===== config.mk =====
export PLATFORM = ihp-sg13g2
export DESIGN_NAME = trap_sequencer
export DESIGN_NICKNAME = d
export VERILOG_FILES = /design/src/rtl/trap_sequencer.sv
export SDC_FILE = /design/constraint.sdc
export NUM_CORES = 1
export LEC_CHECK = 0
export BUFFER_PORTS_ARGS = -buffer_cell sg13g2_buf_4
export CELL_PAD_IN_SITES_DETAIL_PLACEMENT = 0
export CELL_PAD_IN_SITES_GLOBAL_PLACEMENT = 1
export CORE_ASPECT_RATIO = 1.1
export CORE_MARGIN = 25
export CORE_UTILIZATION = 30
export DETAILED_ROUTE_END_ITERATION = 10
export HOLD_SLACK_MARGIN = 0.02
export PLACE_DENSITY = 0.69
export SYNTH_ARGS = -nofsm -noshare
export SYNTH_HDL_FRONTEND = slang
export SYNTH_SLANG_ARGS = --single-unit

===== constraint.sdc =====
create_clock -name CLK -period 2.33 [get_ports CLK]
set_clock_uncertainty 0.1 [all_clocks]
set_input_delay 0.5825 -clock CLK [delete_from_list [all_inputs] [get_ports CLK]]
set_output_delay 0.5825 -clock CLK [all_outputs]
set_load 0.02 [all_outputs]

===== src/rtl/trap_sequencer.sv =====
// Trap/MRET sequencer: serialises the mepc, mcause, mtval and mstatus writes, then redirects fetch.
// Define TRAP_VECTORED_EN to send interrupts to BASE + 4*cause when mtvec mode is vectored.
module trap_sequencer #(
    parameter int          XLEN      = 64,
    parameter logic [11:0] A_MSTATUS = 12'h300,
    parameter logic [11:0] A_MEPC    = 12'h341,
    parameter logic [11:0] A_MCAUSE  = 12'h342,
    parameter logic [11:0] A_MTVAL   = 12'h343
) (
    input  logic            CLK,
    input  logic            RESET,
    input  logic            WB_V,
    input  logic [XLEN-1:0] WB_PC,
    input  logic [XLEN-1:0] WB_NPC,
    input  logic [31:0]     WB_IR,
    input  logic            WB_MRET,
    input  logic [7:0]      EXC_VEC,
    input  logic [XLEN-1:0] FAULT_ADDR,
    input  logic            TIMER,
    input  logic            EXTERNAL,
    input  logic [XLEN-1:0] MSTATUS_IN,
    input  logic [XLEN-1:0] MTVEC_IN,
    input  logic [XLEN-1:0] MEPC_IN,
    output logic            CSR_WE,
    output logic [11:0]     CSR_ADDR,
    output logic [XLEN-1:0] CSR_WDATA,
    output logic            FLUSH,
    output logic            STALL,
    output logic            REDIRECT_V,
    output logic [XLEN-1:0] REDIRECT_PC,
    output logic            PRIVILEGE
);

    typedef enum logic [2:0] {
        IDLE, W_EPC, W_CAUSE, W_TVAL, W_STATUS, REDIR, M_STATUS
    } state_t;

    state_t          state_q, state_d;
    logic [XLEN-1:0] cause_q, cause_d;
    logic [XLEN-1:0] epc_q, epc_d;
    logic [XLEN-1:0] tval_q, tval_d;
    logic            mret_q, mret_d;
    logic            priv_q, priv_d;

    logic            take, is_irq;
    logic [XLEN-1:0] trig_cause, trig_tval;
    logic [XLEN-1:0] trap_base, trap_target, ms;

    // Trigger priority: interrupts (gated by MIE) first, then exceptions.
    always_comb begin
        take       = 1'b1;
        is_irq     = 1'b0;
        trig_cause = '0;
        trig_tval  = '0;
        if (MSTATUS_IN[3] && EXTERNAL) begin
            is_irq = 1'b1;
            trig_cause = XLEN'(11);
            trig_cause[XLEN-1] = 1'b1;
        end else if (MSTATUS_IN[3] && TIMER) begin
            is_irq = 1'b1;
            trig_cause = XLEN'(7);
            trig_cause[XLEN-1] = 1'b1;
        end else if (EXC_VEC[0]) begin
            trig_cause = XLEN'(1);
            trig_tval  = FAULT_ADDR;
        end else if (EXC_VEC[1]) begin
            trig_cause = XLEN'(2);
            trig_tval  = XLEN'(WB_IR);
        end else if (EXC_VEC[2]) begin
            trig_cause = XLEN'(0);
            trig_tval  = FAULT_ADDR;
        end else if (EXC_VEC[3]) begin
            trig_cause = priv_q ? XLEN'(11) : XLEN'(8);
        end else if (EXC_VEC[4]) begin
            trig_cause = XLEN'(6);
            trig_tval  = FAULT_ADDR;
        end else if (EXC_VEC[5]) begin
            trig_cause = XLEN'(4);
            trig_tval  = FAULT_ADDR;
        end else if (EXC_VEC[6]) begin
            trig_cause = XLEN'(7);
            trig_tval  = FAULT_ADDR;
        end else if (EXC_VEC[7]) begin
            trig_cause = XLEN'(5);
            trig_tval  = FAULT_ADDR;
        end else begin
            take = 1'b0;
        end
    end

    always_comb begin
        trap_base   = MTVEC_IN & ~XLEN'(3);
        trap_target = trap_base;
`ifdef TRAP_VECTORED_EN
        if (MTVEC_IN[1:0] == 2'b01 && cause_q[XLEN-1])
            trap_target = trap_base + XLEN'({cause_q[5:0], 2'b00});
`endif
    end

    always_comb begin
        state_d     = state_q;
        cause_d     = cause_q;
        epc_d       = epc_q;
        tval_d      = tval_q;
        mret_d      = mret_q;
        priv_d      = priv_q;
        CSR_WE      = 1'b0;
        CSR_ADDR    = '0;
        CSR_WDATA   = '0;
        FLUSH       = 1'b0;
        STALL       = 1'b1;
        REDIRECT_V  = 1'b0;
        REDIRECT_PC = '0;
        ms          = MSTATUS_IN;
        case (state_q)
            IDLE: begin
                STALL = 1'b0;
                if (WB_V && take) begin
                    cause_d = trig_cause;
                    epc_d   = is_irq ? WB_NPC : WB_PC;
                    tval_d  = trig_tval;
                    mret_d  = 1'b0;
                    state_d = W_EPC;
                end else if (WB_V && WB_MRET) begin
                    epc_d   = MEPC_IN;
                    mret_d  = 1'b1;
                    state_d = M_STATUS;
                end
            end
            W_EPC: begin
                FLUSH     = 1'b1;
                CSR_WE    = 1'b1;
                CSR_ADDR  = A_MEPC;
                CSR_WDATA = epc_q;
                state_d   = W_CAUSE;
            end
            W_CAUSE: begin
                CSR_WE    = 1'b1;
                CSR_ADDR  = A_MCAUSE;
                CSR_WDATA = cause_q;
                state_d   = W_TVAL;
            end
            W_TVAL: begin
                CSR_WE    = 1'b1;
                CSR_ADDR  = A_MTVAL;
                CSR_WDATA = tval_q;
                state_d   = W_STATUS;
            end
            W_STATUS: begin
                ms[7]     = MSTATUS_IN[3];
                ms[3]     = 1'b0;
                ms[12:11] = {2{priv_q}};
                CSR_WE    = 1'b1;
                CSR_ADDR  = A_MSTATUS;
                CSR_WDATA = ms;
                priv_d    = 1'b1;
                state_d   = REDIR;
            end
            M_STATUS: begin
                ms[3]     = MSTATUS_IN[7];
                ms[7]     = 1'b1;
                ms[12:11] = 2'b00;
                FLUSH     = 1'b1;
                CSR_WE    = 1'b1;
                CSR_ADDR  = A_MSTATUS;
                CSR_WDATA = ms;
                priv_d    = (MSTATUS_IN[12:11] == 2'b11);
                state_d   = REDIR;
            end
            REDIR: begin
                REDIRECT_V  = 1'b1;
                REDIRECT_PC = mret_q ? epc_q : trap_target;
                state_d     = IDLE;
            end
            default: state_d = IDLE;
        endcase
    end

    always_ff @(posedge CLK or negedge RESET) begin
        if (!RESET) begin
            state_q <= IDLE;
            cause_q <= '0;
            epc_q   <= '0;
            tval_q  <= '0;
            mret_q  <= 1'b0;
            priv_q  <= 1'b1;
        end else begin
            state_q <= state_d;
            cause_q <= cause_d;
            epc_q   <= epc_d;
            tval_q  <= tval_d;
            mret_q  <= mret_d;
            priv_q  <= priv_d;
        end
    end

    assign PRIVILEGE = priv_q;

endmodule


==> flow_metrics.py, run 1 <==
metrics = {
    "yosys": {
        "synth_area_leaders": "dfrbpq_1 (37%), mux2_1 (12%), o21ai_1 (10%)",
        "syn_area_um2": 18400,
        "synth_top_area_share_pct": 36.7,
        "synth_top_area_cell": "dfrbpq_1",
        "synthCells": 1293,
        "ys_types": 30,
        "synth_common_cells": "o21ai_1 (213), nand3_1 (198), dfrbpq_1 (138)",
        "ys_seq_elements": 138,
        "ys_warn_count": 1,
        "synth.most_common_cell": "o21ai_1",
        "dominantRegCellSynth": "dfrbpq_1",
        "syn_avg_cell_area_um2": 14.2,
        "yosysSeqAreaShare_pct": 36.7,
    },
    "hold_path": {
        "hold_class": "register to register",
    },
    "routing": {
        "first_pass_iters": 4,
        "vias": 11608,
        "route.detailed.drc": 0,
        "wl_per_cell_um": 37.4,
        "drt-total-wl_mm": 75.3,
        "ant_nets": 0,
        "dr.first_iter.drc_count": 641,
        "viasPerCell": 5.76,
    },
    "final_layout": {
        "antenna_cells": 0,
        "drive_gt1_share_pct": 33.4,
        "fillers": 3753,
        "finalNetCount": 2437,
        "area_growth_pct": 54.7,
        "regArea_um2": 6760,
        "multi_input_area_um2": 9470,
    },
    "clock_tree": {
        "cts_setup_buffers": 0,
        "clockRootBuffer": "buf_8",
        "clock_path_buffers": 3,
        "path_clk_slew_ns": 0.03,
        "tritoncts": "done",
        "h-tree-depth": 5,
        "worstSkewPairLatency_ns": 0.37,
        "clock_sinks": 138,
        "numCtsBuffers": 49,
    },
    "die": {
        "row_count": 68,
        "die_h_um": 310,
        "fp.dieW_um": 286,
        "taps": 0,
        "initial_core_util_pct": 30.4,
        "boundaryPins": 575,
        "coreArea_um2": 60600,
        "dieArea_um2": 88700,
    },
    "place": {
        "routabilityCongestion": 0.629,
        "port_buffers": 565,
        "dpl.hpwl_mm": 65.9,
    },
    "global_route": {
        "track_usage_pct": 10.8,
        "grt_overflow_total": 0,
        "grt_pass1_wl_mm": 105,
        "first_global_vias": 12567,
        "grt_antenna_before_repair": 0,
        "grt_max_degree": 17,
    },
    "sta": {
        "finalCriticalPeriod_ns": 2.19,
        "fin_tns_setup_ns": 0,
        "hold_violations": 0,
        "period_share_pct": 93.9,
        "drv_fanout": 1,
        "rsz0062_at_grt": "no",
        "whs_ns": 0.188,
        "max_freq_ghz": 0.457,
        "worst_pin_slew_ns": 0.312,
        "setup_viol": 0,
        "drv_slew": 0,
        "slew_headroom_pct": 87.6,
    },
    "critical_path": {
        "cp-end-kind": "output port",
        "cp_common_cell": "buf_1",
        "cp_max_fo": 8,
        "worstPathCellList": "buf_1 -> buf_1 -> mux2_1 -> a22oi_1 -> o21ai_1 -> buf_4",
        "cpMaxStageDelayCell": "dfrbpq_1",
        "cpPeakStageDelay_ns": 0.24,
        "crit_required_ns": 1.65,
        "worst_setup_path_start_kind": "register",
        "cp_data_arrival_time_ns": 1.51,
        "path_buf_inv": 3,
        "worstSetupPathType": "register to output port",
        "critical_path.top_delay_family": "buffers and inverters",
    },
    "power": {
        "peakVddDrop_uv": 11000,
        "power_density_nw_per_um2": 472,
        "leakage_nw": 2230,
    },
    "status": {
        "violations": "fanout limit",
        "status": "complete, but fails checks",
    },
    "job": {
        "cap_violations": 0,
    },
}
## path summary, 6_finish.rpt
path | from | to | slack, ns | depth (start not counted)
max | state_q[1] | CSR_WDATA[3] | 0.14 | 6
max reg2reg | state_q[0] | epc_q[50] | 0.58 | 8
min in group asynchronous | RESET | PRIVILEGE | 0.46 | 2
min | tval_q[44] | tval_q[44] | 0.19 | 2
min reg2reg | tval_q[44] | tval_q[44] | 0.19 | 2
max in group asynchronous | RESET | tval_q[21] | 1.20 | 3
## final cells by class
class / instances / area share (%)
clock buffer: 49 / 5.28
clock inverter: 10 / 0.191
inverter: 97 / 1.85
multi-input combinational: 912 / 33.2
sequential: 138 / 23.7
tie: 7 / 0.178
timing repair buffer: 802 / 35.5
## cells by family (layout without fill, tap and decap cells)
family | count (synthesis) | in the layout | share of synthesized area, %
and+or+nand+nor | 405 | 405 | 19.5
AOI/OAI and AO/OA | 381 | 381 | 19.4
buffers and inverters | 242 | 958 | 11.9
DFF | 138 | 138 | 36.7
muxes | 126 | 126 | 12.4
other | 1 | 7 | 0.0394
## layer usage
layer   up-vias  global-route usage (%)  wire [um]
Metal2     5383                    25.3      38800
Metal4        5                   0.104       1250
Metal3      171                    18.4      35300
Metal1     6049                       -          -
Metal5        -                       0         43
## state kept, by name (all words and copies together) (netlist names)
name and cells:
mret_q 1, tval_q 64, PRIVILEGE 1, state_q 3, epc_q 64, cause_q 5
## where the power goes
part           total [mW]  switching (mW)  internal, mW
Sequential           5.23           0.575          4.65
Combinational        5.27            2.77          2.50
Clock                2.96           0.912          2.05
Total                13.5            4.26          9.20
## cells in the final DEF (no fill, tap or decap), types with 64 or more instances in the layout
cell type,count
a22oi_1,64
mux2_1,126
nor2_1,70
buf_1,184
dfrbpq_1,136
nor2b_1,67
a21oi_1,102
o21ai_1,213
buf_4,571
nand3_1,198
inv_1,107
## what timing repair did
| item | in CTS | in global routing |
|---|---|---|
| endpoints found under the setup margin | 10 | 72 |
| gates resized for setup | 1 | 12 |
| hold buffers | 0 | 0 |
## worst register-to-register path, stage by stage (launching register included)
cell      delay [ns]
dfrbpq_2        0.21
buf_4           0.11
nor3_2          0.16
and2_1          0.23
buf_1           0.19
buf_1           0.23
buf_1           0.21
nand3_1         0.11
nand3_1         0.07
## per-stage QoR
stage	power (mW)	area (um^2)	setup slack (ns)	cells	utilization [%]
after global placement	10.4	26900	0.231	1956	44.4
final	13.5	28500	0.142	2015	47.0
after CTS	13.5	28500	0.0254	2015	47.0
after detailed placement	10.5	26900	0.187	1956	44.4
after floorplan	8.00	18500	0.702	1299	-
after global routing	14.2	28500	0.00147	2015	47.0
(Power assumes the default switching activity.)
==> run 2: changes to the inputs <==
CORE_UTILIZATION = 38   (was 30)
PLACE_DENSITY = 0.86   (was 0.69)
==> flow_metrics.py, run 2 (same netlist as run 1, synthesis figures left out) <==
metrics = {
    "status": {
        "status": "complete, but fails checks",
        "violations": "fanout limit",
    },
    "sta": {
        "drv_slew": 0,
        "period_share_pct": 94.1,
        "worst_pin_slew_ns": 0.355,
        "rsz0062_at_grt": "no",
        "drv_fanout": 1,
        "max_freq_ghz": 0.456,
        "hold_violations": 0,
        "finalCriticalPeriod_ns": 2.19,
        "setup_viol": 0,
        "setup_ws_ns": 0.137,
        "fin_tns_setup_ns": 0,
        "slew_headroom_pct": 85.8,
    },
    "final_layout": {
        "largestRegisters": "epc_q (64), tval_q (64), cause_q (5)",
        "utilization_pct": 60.3,
        "fin_area_um2": 28600,
        "antenna_cells": 0,
        "final_cell_mix": "buf_4 (575), o21ai_1 (213), nand3_1 (198)",
        "drive_gt1_share_pct": 33.2,
        "layout_commonest_cell": "buf_4",
        "finalNetCount": 2438,
        "area_growth_pct": 55.5,
    },
    "clock_tree": {
        "clock_path_buffers": 3,
        "cts_setup_buffers": 0,
        "tritoncts": "done",
        "clock_sinks": 138,
        "clockRootBuffer": "buf_8",
        "h-tree-depth": 5,
        "numCtsBuffers": 49,
        "path_clk_slew_ns": 0.03,
        "worstSkewPairLatency_ns": 0.36,
    },
    "power": {
        "peakVddDrop_uv": 10800,
        "leakage_nw": 1430,
        "power_density_nw_per_um2": 471,
        "total_power_mw": 13.5,
    },
    "die": {
        "fp.dieW_um": 260,
        "row_count": 60,
        "coreArea_um2": 47500,
        "initial_core_util_pct": 38.8,
        "die_h_um": 281,
        "boundaryPins": 575,
        "taps": 0,
        "dieArea_um2": 73000,
    },
    "critical_path": {
        "rrSetupSlack_ns": 0.53,
        "cp_max_fo": 8,
        "ff2ff_path_depth": 5,
        "cp-end-kind": "output port",
        "cp_data_arrival_time_ns": 1.51,
        "crit_required_ns": 1.65,
        "r2r-end": "tval_q[21]",
        "worst_setup_path_start_kind": "register",
        "worstReg2RegStart": "state_q[0]",
        "worstSetupPathType": "register to output port",
    },
    "routing": {
        "viasPerCell": 5.97,
        "first_pass_iters": 5,
        "ant_nets": 0,
        "vias": 12038,
        "route.detailed.drc": 0,
        "drt-total-wl_mm": 72.8,
        "wl_per_cell_um": 36.1,
        "dr.first_iter.drc_count": 690,
    },
    "global_route": {
        "track_usage_pct": 12.8,
        "first_global_vias": 12430,
        "grt_overflow_total": 0,
        "grt_antenna_before_repair": 0,
        "grt_pass1_wl_mm": 103,
        "grt_max_degree": 17,
    },
    "hold_path": {
        "hold_class": "register to register",
        "worstHoldPathCells": 2,
        "min_from": "tval_q[13]",
        "hold_end": "tval_q[13]",
    },
    "place": {
        "routabilityCongestion": 0.634,
        "placed_cell_area_um2": 27000,
        "port_buffers": 565,
        "dpl.hpwl_mm": 63.0,
        "pre_cts_ws_ns": 0.216,
    },
    "job": {
        "cap_violations": 0,
    },
}
==> run 2: final cells by class <==
| type | instances | area, um^2 |
|---|---|---|
| tie | 7 | 50.8 |
| timing repair buffer | 803 | 10300 |
| inverter | 97 | 535 |
| sequential | 138 | 6760 |
| multi-input combinational | 912 | 9470 |
| clock buffer | 49 | 1500 |
| clock inverter | 10 | 54.4 |
| fill | 2573 | 18800 |
==> run 2: worst max path at each step <==
stage	slack (ns)	cells after the start	to	start
4_1_cts	0.01	6	CSR_WDATA[39]	state_q[1]
5_1_grt	0.0003	6	REDIRECT_PC[38]	state_q[0]
3_5_place_dp	0.22	8	epc_q[40]	EXTERNAL
3_3_place_gp	0.24	8	epc_q[40]	EXTERNAL
2_1_floorplan	0.70	6	CSR_WDATA[53]	state_q[1]
6_report	0.14	6	REDIRECT_PC[41]	state_q[0]
==> run 2: what timing repair did <==
action | in CTS | in global routing
hold buffers | 0 | 0
resized for setup | 4 | 11
endpoints found under the setup margin | 67 | 104
==> run 2: worst max-delay path: stages (launching register included) <==
cell and delay, ns:
dfrbpq_1 0.27, nand2_1 0.12, nand2b_1 0.16, buf_2 0.19
buf_1 0.17, nor2_1 0.10, buf_4 0.12
==> run 2: metrics by stage <==
stage | hold WS [ns] | std cells
final | 0.193 | 2016
after global routing | 0.203 | 2016
after CTS | 0.191 | 2016
after detailed placement | 0.183 | 1957
after global placement | 0.180 | 1957
after floorplan | 0.169 | 1299
==> run 2: power breakdown <==
part | switching [mW] | total (mW) | internal (mW)
Sequential | 0.555 | 5.20 | 4.65
Clock | 0.931 | 2.98 | 2.05
Combinational | 2.80 | 5.30 | 2.50
Total | 4.28 | 13.5 | 9.20
==> run 2: per-layer routing <==
metal   routed length, um  GRT usage (%)
Metal5                 54              0
Metal4               1900         0.0756
Metal3              33800           21.3
Metal2              37000           30.6
==> run 3: changes to the inputs <==
CORE_MARGIN = default   (was 25)
CTS_BUF_LIST = sg13g2_buf_16   (was default)
==> flow_metrics.py, run 3 (same netlist as run 1, synthesis figures left out) <==
metrics = {
    "sta": {
        "slew_headroom_pct": 85.8,
        "rsz0062_at_grt": "no",
        "setup_viol": 0,
        "drv_slew": 0,
        "period_share_pct": 94.4,
        "hold_violations": 0,
        "finalCriticalPeriod_ns": 2.20,
        "worst_pin_slew_ns": 0.356,
        "fin_tns_setup_ns": 0,
        "max_freq_ghz": 0.454,
        "drv_fanout": 1,
    },
    "final_layout": {
        "utilization_pct": 61.8,
        "largestRegisters": "epc_q (64), tval_q (64), cause_q (5)",
        "layout_commonest_cell": "buf_4",
        "antenna_cells": 0,
        "finalNetCount": 2437,
        "drive_gt1_share_pct": 33.2,
        "area_growth_pct": 59.2,
        "fin_area_um2": 29300,
        "final_cell_mix": "buf_4 (574), o21ai_1 (213), nand3_1 (198)",
        "fillers": 2555,
    },
    "die": {
        "coreArea_um2": 47500,
        "row_count": 60,
        "taps": 0,
        "fp.dieW_um": 245,
        "die_h_um": 266,
        "dieArea_um2": 65100,
        "initial_core_util_pct": 38.8,
        "boundaryPins": 575,
    },
    "global_route": {
        "grt_pass1_wl_mm": 97.7,
        "grt_max_degree": 17,
        "grt_overflow_total": 0,
        "first_global_vias": 12369,
        "grt_antenna_before_repair": 0,
        "track_usage_pct": 13.5,
    },
    "critical_path": {
        "cp_max_fo": 7,
        "cp-end-kind": "output port",
        "worst_setup_path_start_kind": "register",
        "worstSetupPathType": "register to output port",
        "cp_data_arrival_time_ns": 1.52,
        "crit_required_ns": 1.65,
    },
    "power": {
        "combPwrFrac_pct": 36.1,
        "leakage_nw": 1400,
        "swShare_pct": 30.1,
        "pwr-share-clk_pct": 28.2,
        "internal_power_mw": 10.2,
        "power_switching_mw": 4.40,
        "power_frac_seq_pct": 35.7,
        "total_power_mw": 14.6,
        "power_density_nw_per_um2": 499,
        "peakVddDrop_uv": 11700,
    },
    "clock_tree": {
        "clock_sinks": 138,
        "cts-resized-gates": 0,
        "worstSkewPairLatency_ns": 0.29,
        "tritoncts": "done",
        "clock_path_buffers": 3,
        "holdBufCountCts": 0,
        "cts_setup_buffers": 0,
        "clockRootBuffer": "buf_16",
        "numCtsBuffers": 49,
        "path_clk_slew_ns": 0.02,
        "h-tree-depth": 5,
    },
    "routing": {
        "ant_nets": 0,
        "viasPerCell": 5.98,
        "dr.first_iter.drc_count": 835,
        "vias": 12057,
        "first_pass_iters": 5,
        "drt-total-wl_mm": 68.3,
        "wl_per_cell_um": 33.9,
        "route.detailed.drc": 0,
    },
    "hold_path": {
        "hold_class": "register to register",
    },
    "job": {
        "cap_violations": 0,
    },
    "place": {
        "routabilityCongestion": 0.626,
        "placed_cell_area_um2": 27000,
        "port_buffers": 565,
        "dpl.hpwl_mm": 58.2,
    },
    "status": {
        "status": "complete, but fails checks",
        "violations": "fanout limit",
    },
}
## run 3: cell types whose count changed in the layout (fill, tap and decap cells not counted), sizes merged
cell / before / now
buf: 852 / 851
## run 3: power by group through the flow
stage | Sequential [mW] | Clock [mW] | Combinational (mW)
after floorplan | 4.94 | 0 | 3.05
after global placement | 5.21 | 0 | 5.15
after detailed placement | 5.23 | 0 | 5.23
after CTS | 5.21 | 4.12 | 5.27
after global routing | 5.30 | 4.25 | 5.73
final | 5.22 | 4.13 | 5.28
## run 3: final timing paths
kind                       cells past startpoint            to       start  slack [ns]
max                                            6  CSR_WDATA[3]  state_q[2]        0.13
min in group asynchronous                      1   cause_q[63]       RESET        0.44
max in group asynchronous                      4     epc_q[60]       RESET        1.10
min                                            2    tval_q[47]  tval_q[47]        0.19
min reg2reg                                    2    tval_q[47]  tval_q[47]        0.19
max reg2reg                                    8    tval_q[59]  state_q[0]        0.46
## run 3: layout make-up
type / count / area, um^2 / area share, %
tie: 7 / 50.8 / 0.173
inverter: 97 / 528 / 1.80
clock inverter: 10 / 54.4 / 0.186
sequential: 138 / 6760 / 23.1
clock buffer: 49 / 2220 / 7.58
multi-input combinational: 912 / 9470 / 32.3
timing repair buffer: 802 / 10200 / 34.9
## run 3: metal layers
| layer | up-vias | GRT usage (%) | part of all wire [%] | wire length [um] |
|---|---|---|---|---|
| Metal1 | 6054 | - | - | - |
| Metal2 | 5667 | 33.3 | 51 | 35000 |
| Metal3 | 332 | 21.6 | 45 | 31000 |
| Metal4 | 4 | 0.307 | 3.3 | 2280 |
| Metal5 | - | 0 | 0.026 | 18 |
## run 3: through the flow
stage | worst slack (ns) | hold slack, ns | std cells
2_1_floorplan | 0.702 | 0.169 | 1299
3_3_place_gp | 0.202 | 0.180 | 1954
3_5_place_dp | 0.157 | 0.184 | 1956
4_1_cts | 0.0520 | 0.190 | 2015
5_1_grt | 0.0148 | 0.202 | 2015
6_report | 0.130 | 0.190 | 2015
## run 3: worst max-delay path, stage by stage, from the launching register on
cell	delay [ns]
dfrbpq_1	0.26
nor2b_1	0.33
buf_2	0.21
buf_1	0.14
nand3_1	0.11
o21ai_1	0.06
buf_4	0.13
